--- config.mk ---
export PLATFORM = ihp-sg13g2
export DESIGN_NAME = id_ex_stage
export DESIGN_NICKNAME = d
export VERILOG_FILES = /design/src/rtl/id_ex_stage.sv
export SDC_FILE = /design/constraint.sdc
export NUM_CORES = 1
export LEC_CHECK = 0
export BUFFER_PORTS_ARGS = -buffer_cell sg13g2_buf_2
export CAP_MARGIN = 20
export CELL_PAD_IN_SITES_DETAIL_PLACEMENT = 0
export CELL_PAD_IN_SITES_GLOBAL_PLACEMENT = 1
export CORE_MARGIN = 17
export CORE_UTILIZATION = 41
export DETAILED_ROUTE_END_ITERATION = 10
export PLACE_DENSITY = 0.86
export SETUP_SLACK_MARGIN = 0.05
export SLEW_MARGIN = 5
export SYNTH_ARGS = -nofsm -noshare
export SYNTH_HDL_FRONTEND = slang
export SYNTH_SLANG_ARGS = --single-unit
--- constraint.sdc ---
create_clock -name clk -period 2.9 [get_ports clk]
set_input_delay 0 -clock clk [delete_from_list [all_inputs] [get_ports clk]]
set_output_delay 0 -clock clk [all_outputs]
set_load 0.01 [all_outputs]
--- src/rtl/id_ex_stage.sv ---
`default_nettype none
// ============================================================================
//  Module      : id_ex_stage
//  Description : ID/EX pipeline register of the 5-stage MIPS32 core.
//                Registers the decoded control bundle, register-file read
//                data, immediate, PC+4 and register fields for EX. Detects
//                load-use hazards against the instruction in EX and inserts a
//                single bubble, honours branch flush and downstream hold, and
//                keeps a saturating count of load-use bubbles.
//  Ports       : clk/rst          - clock, synchronous active-high reset
//                id_*             - decode-stage instruction bundle
//                flush            - kill the decode instruction (taken branch)
//                ex_hold          - freeze this stage (downstream stall)
//                ex_*             - registered bundle presented to EX
//                stall_if_id      - combinational hold request for PC, IF/ID
//                bubble_cnt       - saturating load-use bubble counter
//  Revision    : 1.0 - initial release
// ============================================================================
module id_ex_stage #(
    parameter int DW   = 32,
    parameter int CNTW = 16
) (
    input  logic            clk,
    input  logic            rst,
    input  logic            id_valid,
    input  logic            id_RegDst,
    input  logic            id_Jump,
    input  logic            id_Branch,
    input  logic            id_Branchinv,
    input  logic            id_MemRead,
    input  logic            id_MemtoReg,
    input  logic            id_MemWrite,
    input  logic            id_ALUSrc,
    input  logic            id_RegWrite,
    input  logic [3:0]      id_ALUOp,
    input  logic [4:0]      id_rs,
    input  logic [4:0]      id_rt,
    input  logic [4:0]      id_rd,
    input  logic [DW-1:0]   id_rdata1,
    input  logic [DW-1:0]   id_rdata2,
    input  logic [DW-1:0]   id_imm,
    input  logic [DW-1:0]   id_pc4,
    input  logic            flush,
    input  logic            ex_hold,
    output logic            ex_valid,
    output logic            ex_RegDst,
    output logic            ex_Jump,
    output logic            ex_Branch,
    output logic            ex_Branchinv,
    output logic            ex_MemRead,
    output logic            ex_MemtoReg,
    output logic            ex_MemWrite,
    output logic            ex_ALUSrc,
    output logic            ex_RegWrite,
    output logic [3:0]      ex_ALUOp,
    output logic [4:0]      ex_rs,
    output logic [4:0]      ex_rt,
    output logic [4:0]      ex_rd,
    output logic [4:0]      ex_wreg,
    output logic [DW-1:0]   ex_rdata1,
    output logic [DW-1:0]   ex_rdata2,
    output logic [DW-1:0]   ex_imm,
    output logic [DW-1:0]   ex_pc4,
    output logic            stall_if_id,
    output logic [CNTW-1:0] bubble_cnt
);

    localparam logic [CNTW-1:0] c_cnt_one = {{(CNTW-1){1'b0}}, 1'b1};
    localparam logic [CNTW-1:0] c_cnt_max = {CNTW{1'b1}};

    // Control bundle packed MSB..LSB:
    // RegDst, Jump, Branch, Branchinv, MemRead, MemtoReg, MemWrite, ALUSrc, RegWrite
    localparam int c_memread_bit = 4;

    logic            valid_q,  valid_d;
    logic [8:0]      ctrl_q,   ctrl_d;
    logic [3:0]      aluop_q,  aluop_d;
    logic [4:0]      rs_q,     rs_d;
    logic [4:0]      rt_q,     rt_d;
    logic [4:0]      rd_q,     rd_d;
    logic [4:0]      wreg_q,   wreg_d;
    logic [DW-1:0]   rdata1_q, rdata1_d;
    logic [DW-1:0]   rdata2_q, rdata2_d;
    logic [DW-1:0]   imm_q,    imm_d;
    logic [DW-1:0]   pc4_q,    pc4_d;
    logic [CNTW-1:0] cnt_q,    cnt_d;

    logic       w_uses_rs;
    logic       w_uses_rt;
    logic       w_load_use;
    logic [8:0] w_id_ctrl;

    always_comb begin
        w_id_ctrl = {id_RegDst, id_Jump, id_Branch, id_Branchinv, id_MemRead,
                     id_MemtoReg, id_MemWrite, id_ALUSrc, id_RegWrite};

        // Which source registers the decode instruction actually reads.
        w_uses_rs = id_valid & ~id_Jump;
        w_uses_rt = id_valid & (id_RegDst | id_Branch | id_MemWrite);

        // $0 is hard-wired, so a load targeting it can never create a hazard.
        w_load_use = valid_q & ctrl_q[c_memread_bit] & (wreg_q != 5'd0) &
                     ((w_uses_rs & (id_rs == wreg_q)) |
                      (w_uses_rt & (id_rt == wreg_q)));

        stall_if_id = ~rst & (ex_hold | (w_load_use & ~flush));

        // Default: hold every register.
        valid_d  = valid_q;
        ctrl_d   = ctrl_q;
        aluop_d  = aluop_q;
        rs_d     = rs_q;
        rt_d     = rt_q;
        rd_d     = rd_q;
        wreg_d   = wreg_q;
        rdata1_d = rdata1_q;
        rdata2_d = rdata2_q;
        imm_d    = imm_q;
        pc4_d    = pc4_q;
        cnt_d    = cnt_q;

        if (!ex_hold) begin
            // Fields and data always load; a bubble is defined purely by
            // clearing valid and the control bundle.
            rs_d     = id_rs;
            rt_d     = id_rt;
            rd_d     = id_rd;
            wreg_d   = id_RegDst ? id_rd : id_rt;
            rdata1_d = id_rdata1;
            rdata2_d = id_rdata2;
            imm_d    = id_imm;
            pc4_d    = id_pc4;
            if (flush || w_load_use) begin
                valid_d = 1'b0;
                ctrl_d  = 9'd0;
                aluop_d = 4'd0;
            end else begin
                valid_d = id_valid;
                ctrl_d  = w_id_ctrl;
                aluop_d = id_ALUOp;
            end
            // Only genuine load-use bubbles are counted; flush wins.
            if (w_load_use && !flush && (cnt_q != c_cnt_max)) begin
                cnt_d = cnt_q + c_cnt_one;
            end
        end
    end

    always_ff @(posedge clk) begin
        if (rst) begin
            valid_q  <= 1'b0;
            ctrl_q   <= 9'd0;
            aluop_q  <= 4'd0;
            rs_q     <= 5'd0;
            rt_q     <= 5'd0;
            rd_q     <= 5'd0;
            wreg_q   <= 5'd0;
            rdata1_q <= '0;
            rdata2_q <= '0;
            imm_q    <= '0;
            pc4_q    <= '0;
            cnt_q    <= '0;
        end else begin
            valid_q  <= valid_d;
            ctrl_q   <= ctrl_d;
            aluop_q  <= aluop_d;
            rs_q     <= rs_d;
            rt_q     <= rt_d;
            rd_q     <= rd_d;
            wreg_q   <= wreg_d;
            rdata1_q <= rdata1_d;
            rdata2_q <= rdata2_d;
            imm_q    <= imm_d;
            pc4_q    <= pc4_d;
            cnt_q    <= cnt_d;
        end
    end

    assign ex_valid     = valid_q;
    assign ex_RegDst    = ctrl_q[8];
    assign ex_Jump      = ctrl_q[7];
    assign ex_Branch    = ctrl_q[6];
    assign ex_Branchinv = ctrl_q[5];
    assign ex_MemRead   = ctrl_q[4];
    assign ex_MemtoReg  = ctrl_q[3];
    assign ex_MemWrite  = ctrl_q[2];
    assign ex_ALUSrc    = ctrl_q[1];
    assign ex_RegWrite  = ctrl_q[0];
    assign ex_ALUOp     = aluop_q;
    assign ex_rs        = rs_q;
    assign ex_rt        = rt_q;
    assign ex_rd        = rd_q;
    assign ex_wreg      = wreg_q;
    assign ex_rdata1    = rdata1_q;
    assign ex_rdata2    = rdata2_q;
    assign ex_imm       = imm_q;
    assign ex_pc4       = pc4_q;
    assign bubble_cnt   = cnt_q;

endmodule
`default_nettype wire

==> impl_results.md, run 1 <==
- Status: finished with violations
- Failing checks: fanout limit
- Clock Skew: 0.00316 ns
- Fmax: 613 MHz
- Sw Ratio: 17.0%
- Fillers: 1554
- Total Wirelength: 40500 um
- I/O Buffers: 339
- Boundary pin count: 340
- Critical path class: input port to flop
- Clock share of power: 37.7%
- Tapcell count: 0
- Num CTS Buffers: 49
- DR WL/cell: 25.1 um
- Synth top area cells: dfrbpq_1 (61%), nand2_1 (16%), a21oi_1 (9.7%), buf_1 (2.8%), mux2_1 (1.9%)
- Reg power frac: 53.7%
- Dominant cell type by area after synthesis: dfrbpq_1
- Worst path max stage delay: 0.36 ns
- Worst rel slew slack: 84.1%
- Grt ovf: 0
- Number of DRC violations after detailed-routing iteration 0: 442
- Worst-skew pair later-pin latency: 0.37 ns
- Remaining DRCs: 0
- Clk slew on worst S/H paths: 0.03 ns
- Initial antenna violation count: 1
- Logic pwr share: 8.6%
- Die X: 221 um
- Slew Limit Fails: 0
- Mapped Area: 14300 um^2
- Max-fanout violation count: 1
- Nets: 1761
- CP Data Required Time: 3.14 ns
- Vias: 8124
- Period Utilization, post-route: 56.3%
- Seq/Total Area, Yosys: 61.1%
- Startpoint Class: input port
- CTS root buffer: buf_8
- Clock Tree Buf Depth: 3
- Worst Tran Pin Value: 0.400 ns
- Area occupied by multi-input gates: 4940 um^2
- Synth Register Bits: 178
- Leakage: 864 nW
- YS warnings: 1
- Gp weighted congestion: 0.563
- First-pass GRT wire length: 61100 um
- Initial Util: 42.2%
- Netlist cell types: 27
- Critical Path AT: 1.88 ns
- Share of the synthesized area in the top cell type: 61.1%
- Crit path buffers/inverters: 9
- HPWL Detailed: 29700 um
- RSZ-0062 raised after global routing: no
- Synth Area per Inst: 16.8 um^2
- Setup_tns: 0 ns
- Area growth syn-to-layout: 61.5%
- Setup crit end kind: flop
- Fin. Hold Viols: 0
- Die height: 221 um
- Via-per-instance ratio: 5.04
- Tot Pwr: 6.51 mW
- Cell Pwr Density: 283 nW/um^2
- FF/Latch Area: 8720 um^2
- Die area: 48600 um^2
- Tot GR Track Use: 10.9%
- TritonCTS Sinks: 178
- Psw: 1.11 mW
- Site row count: 48
- Final setup viols: 0
- CTS tree: built
- Cells after Synth: 849
- Slowest cell on the critical path: dlygate4sd3_1
- VDD IR max: 7.00 mV
- Internal cell power: 5.40 mW
- Pre-antenna DRT Iters: 4
- Hold Crit Class: input port to flop
- H-tree depth: 5
- Worst-path cell chain: dlygate4sd3_1 -> buf_2 -> buf_1 -> buf_1 -> buf_1 -> buf_1 -> buf_1 -> buf_1 -> buf_1 -> nand2_1 -> a21oi_1
- Max-cap violations: 0
- CORE AREA: 33800 um^2
- Post-CTS setup buffer count: 0
- Crit path max fanout: 8
- Family with the most delay on the worst path: buffers and inverters
- Share of post-route cells with drive strength above 1: 24.4%
- Detail Route Antenna Nets: 0
- Most used cell, CP: buf_1
- Min cycle time layout: 1.63 ns
- Largest net degree at the start of global routing: 17
- Vias in the first global route: 8657
## path summary, 6_finish.rpt
check                           depth (start not counted)  slack, ns             to        start
worst max-delay path                                   11       1.27  ex_rdata2[11]      ex_hold
worst min-delay path                                    5       0.06  bubble_cnt[0]        flush
worst max register to register                          8       1.31  bubble_cnt[4]   ex_wreg[4]
worst min register to register                          2       0.28    ex_ALUOp[3]  ex_ALUOp[3]
## cells in the final DEF (no fill, tap or decap), types with 13 or more instances in the layout
cell type      Yosys  layout
mux2_1            15      15
buf_8              0      33
a21oi_1          153     153
nor3_1            13      13
dfrbpq_1         178     178
buf_1             55      80
buf_16             0      16
nor2_1            22      22
dlygate4sd3_1      0     165
nand2_1          314     314
inv_1             27      41
buf_2              6     339
o21ai_1           20      20
tiehi              1     178
## state kept, by name, indices dropped and copies added (netlist names)
name,flops
bubble_cnt,16
ctrl_q,9
ex_ALUOp,4
ex_imm,32
ex_pc4,32
ex_rd,5
ex_rdata1,32
ex_rdata2,32
ex_rs,5
ex_rt,5
ex_valid,1
ex_wreg,5
## per-layer routing
metal / vias up / global-route usage (%) / wire [um]
Metal5: - / 0 / 0
Metal3: 134 / 17.0 / 17500
Metal2: 3751 / 27.4 / 22100
Metal1: 4239 / - / -
Metal4: 0 / 0.369 / 948
## cell usage after synthesis, drive strengths merged
library cell  instances
nand4                 7
or4                   2
nand3                 3
nor2b                 6
a21oi               154
a221oi                1
buf                  61
nand2b                1
dfrbpq              178
nor2                 22
nand2               314
mux2                 15
nor3                 14
o21ai                20
nor4                  5
or3                   5
xor2                 10
a22oi                 1
tiehi                 1
or2                   2
inv                  27
## power by group through the flow
stage	combinational, mW	clock [mW]	sequential [mW]
3_5_place_dp	0.407	0	3.52
3_3_place_gp	0.404	0	3.52
5_1_grt	0.610	2.59	3.50
6_report	0.561	2.45	3.50
2_1_floorplan	0.160	0	3.54
4_1_cts	0.548	2.49	3.49
## cell families (layout without fill, tap and decap cells)
group | after synthesis | in the layout | synth area share, %
buffers and inverters | 88 | 674 | 4.21
xor gates and xnor gates | 10 | 10 | 1.02
DFF | 178 | 178 | 61.1
other | 1 | 179 | 0.0509
AOI/OAI and AO/OA | 176 | 176 | 11.3
and+or+nand+nor | 381 | 381 | 20.4
muxes | 15 | 15 | 1.91
## tightest hold or removal path, delay by kind of cell
kind / cells / cell delay, ns
simple gates: 3 / 0.26
buf+inv: 1 / 0.08
compound gates: 1 / 0.05
## cell type report
type / instances / share of cell area (%)
clock buffers: 49 / 6.53
tie cells: 178 / 5.61
flip-flops and latches: 178 / 37.9
repair buffers: 584 / 27.6
multi-input cells: 582 / 21.4
inverters: 27 / 0.638
clock inverters: 14 / 0.331
diodes: 1 / 0.0236
## per-stage QoR
| step | instance area, um^2 | hold slack (ns) | std cells | utilization [%] | setup WS (ns) |
|---|---|---|---|---|---|
| 2_1_floorplan | 15500 | 0.110 | 1026 | - | 1.70 |
| 3_3_place_gp | 18800 | 0.175 | 1384 | 55.5 | 1.34 |
| 3_5_place_dp | 18800 | 0.175 | 1384 | 55.5 | 1.29 |
| 4_1_cts | 23000 | 0.0652 | 1612 | 68.1 | 1.29 |
| 5_1_grt | 23000 | 0.0994 | 1613 | 68.2 | 1.14 |
| 6_report | 23000 | 0.0616 | 1613 | 68.2 | 1.27 |
## what timing repair did
action,CTS,global route
hold endpoints to repair,162,0
gates resized for setup,0,0
endpoints found under the setup margin,0,0
hold buffers,165,0
Power figures use the tool's default switching activity.
==> run 2: changes to the inputs <==
--- a/config.mk
+++ b/config.mk
@@ -10,9 +10,9 @@
 export CELL_PAD_IN_SITES_DETAIL_PLACEMENT = 0
 export CELL_PAD_IN_SITES_GLOBAL_PLACEMENT = 1
 export CORE_MARGIN = 17
-export CORE_UTILIZATION = 41
+export CORE_UTILIZATION = 34
 export DETAILED_ROUTE_END_ITERATION = 10
-export PLACE_DENSITY = 0.86
+export PLACE_DENSITY = 0.76
 export SETUP_SLACK_MARGIN = 0.05
 export SLEW_MARGIN = 5
 export SYNTH_ARGS = -nofsm -noshare
==> constraint.sdc (replaced) <==
create_clock -name clk -period 1.35 [get_ports clk]
set_input_delay 0 -clock clk [delete_from_list [all_inputs] [get_ports clk]]
set_output_delay 0 -clock clk [all_outputs]
set_load 0.01 [all_outputs]
==> impl_results.md, run 2 (synthesis results as in run 1) <==
- RSZ-0062 raised after global routing: yes (was no)
- Startpoint Class: flop (was input port)
- Tapcell count: 0 (unchanged)
- VDD IR max: 17.6 mV (was 7.00 mV)
- Hold Crit Class: input port to flop (unchanged)
- Commonest non-fill, non-tap cell in the layout: buf_2 (unchanged)
- Max-cap violations: 0 (unchanged)
- Cell Pwr Density: 600 nW/um^2 (was 283 nW/um^2)
- I/O Buffers: 339 (unchanged)
- Status: finished with violations (unchanged)
- Final setup viols: 1 (was 0)
- CTS root buffer: buf_8 (unchanged)
- Crit path max fanout: 2 (was 8)
- Initial Util: 34.8% (was 42.2%)
- GR Metal2 Demand/Resource: 23.1% (was 27.4%)
- Slew Limit Fails: 0 (unchanged)
- Leakage: 1280 nW (was 864 nW)
- Fin. Hold Viols: 0 (unchanged)
- Metal4 Use GR: 0.298% (was 0.369%)
- Clock Tree Buf Depth: 3 (unchanged)
- Grt ovf: 0 (unchanged)
- Remaining DRCs: 0 (unchanged)
- Share of post-route cells with drive strength above 1: 25.9% (was 24.4%)
- Worst Tran Pin Value: 0.306 ns (was 0.400 ns)
- Clk slew on worst S/H paths: 0.03 ns (about the same)
- Fmax: 712 MHz
- Min Hold Slack: 0.00232 ns (was 0.0616 ns)
- Gp weighted congestion: 0.569 (was 0.563)
- Number of DRC violations after detailed-routing iteration 0: 411 (was 442)
- Total Wirelength: 41300 um (was 40500 um)
- CORE AREA: 41000 um^2 (was 33800 um^2)
- First-pass GRT wire length: 62300 um (was 61100 um)
- Setup crit end kind: output port (was flop)
- Area growth syn-to-layout: 64.2% (was 61.5%)
- Reg-to-reg slack, setup: 0.05 ns (was 1.31 ns)
- Detail Route Antenna Nets: 0 (unchanged)
- Worst rel slew slack: 87.8% (was 84.1%)
- Worst setup path start: ex_wreg[4] (was ex_hold)
- WHS Path Cells: 3 (was 5)
- Nets: 1789 (was 1761)
- Most frequent cells in the layout: buf_2 (346), nand2_1 (314), tiehi (178) (was buf_2 (339), nand2_1 (314), dfrbpq_1 (178), tiehi (178), dlygate4sd3_1 (165))
- Clock Skew: 0.00618 ns (was 0.00316 ns)
- R2R Path End: bubble_cnt[6] (was bubble_cnt[4])
- Critical path class: flop to output port (was input port to flop)
- GRT Max-Usage Layer: Metal2 (unchanged)
- Boundary pin count: 340 (unchanged)
- Worst-skew pair later-pin latency: 0.37 ns (about the same)
- DR WL/cell: 25.2 um (was 25.1 um)
- Period Utilization, post-route: 104%
- Failing checks: fanout limit, setup timing (was fanout limit)
- Num CTS Buffers: 49 (unchanged)
- Max-fanout violation count: 1 (unchanged)
- Finished Cell Area: 23400 um^2 (was 23000 um^2)
- H-tree depth: 5 (unchanged)
- Largest net degree at the start of global routing: 17 (unchanged)
- R2R cell count: 7 (was 8)
- Die height: 239 um (was 221 um)
- HPWL Detailed: 30400 um (was 29700 um)
- Critical Path AT: 1.40 ns (was 1.88 ns)
- Min cycle time layout: 1.40 ns
- Worst setup endpoint: stall_if_id (was ex_rdata2[11])
- Site row count: 53 (was 48)
- CP Data Required Time: 1.35 ns (was 3.14 ns)
- Vias: 8023 (was 8124)
- Initial antenna violation count: 0 (was 1)
- Die X: 239 um (was 221 um)
- Grt Metal3 use: 15.3% (was 17.0%)
- Fillers: 2183 (was 1554)
- Vias in the first global route: 8667 (was 8657)
- Tot GR Track Use: 9.44% (was 10.9%)
- Via-per-instance ratio: 4.89 (was 5.04)
- Area after DPL: 19000 um^2 (was 18800 um^2)
- CTS tree: built (unchanged)
- Launch point of the worst reg-to-reg path: ex_wreg[4] (unchanged)
- Area occupied by multi-input gates: 5020 um^2 (was 4940 um^2)
- TritonCTS Sinks: 178 (unchanged)
- Number of inserted diodes: 0 (was 1)
- Final WS setup: -0.0536 ns (was 1.27 ns)
- Pre-antenna DRT Iters: 5 (was 4)
- FF/Latch Area: 8730 um^2 (was 8720 um^2)
- Die area: 57000 um^2 (was 48600 um^2)
## run 2: critical path, cell delays in order (launching register included)
cell and delay [ns]:
dfrbpq_1 0.18, xor2_1 0.11, nor4_2 0.14, a22oi_1 0.11, buf_4 0.10, buf_8 0.07, o21ai_1 0.09, nor2b_1 0.12
buf_2 0.10
## run 2: power breakdown
| part | switching, mW | internal (mW) |
|---|---|---|
| Clock | 1.77 | 3.55 |
| Combinational | 0.582 | 0.650 |
| Sequential | 0.0834 | 7.42 |
| Total | 2.43 | 11.6 |
## run 2: worst min path at each step
stage                    end  slack (ns)         start
2_1_floorplan      ctrl_q[0]        0.11   id_RegWrite
3_3_place_gp       ctrl_q[5]        0.18  id_Branchinv
3_5_place_dp     ex_ALUOp[1]        0.18   id_ALUOp[1]
4_1_cts             ex_rt[3]      0.0008           rst
5_1_grt        bubble_cnt[9]        0.01           rst
6_report            ex_rt[3]       0.002           rst
## run 2: per-layer routing
layer	routed length (um)	vias to the layer above	share of wire, %
Metal4	1070	0	2.6
Metal5	0	-	0
Metal2	21600	3626	52
Metal1	-	4291	-
Metal3	18600	106	45
## run 2: stage by stage
step | utilization (%) | instances | worst slack, ns | TNS, ns | power [mW]
floorplan | - | 1026 | 0.153 | 0 | 7.94
global placement | 46.3 | 1405 | 0.0301 | 0 | 8.46
detailed placement | 46.3 | 1405 | 0.0101 | 0 | 8.47
CTS | 56.9 | 1636 | -0.0932 | -0.0932 | 14.1
global route | 57.2 | 1640 | -0.152 | -0.265 | 14.5
finish | 57.2 | 1640 | -0.0536 | -0.0536 | 14.1
## run 2: final cells by class
type / count / area share (%)
flip-flops and latches: 178 / 37.3
repair buffers: 612 / 28.4
multi-input cells: 582 / 21.4
clock buffers: 49 / 6.42
tie cells: 178 / 5.52
inverters: 27 / 0.628
clock inverters: 14 / 0.325
## run 2: what timing repair did
action / 4_1_cts / 5_1_grt
endpoints found under the hold margin: 163 / 0
setup endpoints to repair: 15 / 30
setup buffers: 4 / 4
hold buffers: 164 / 0
pin swaps: 6 / 5
gates resized for setup: 11 / 10
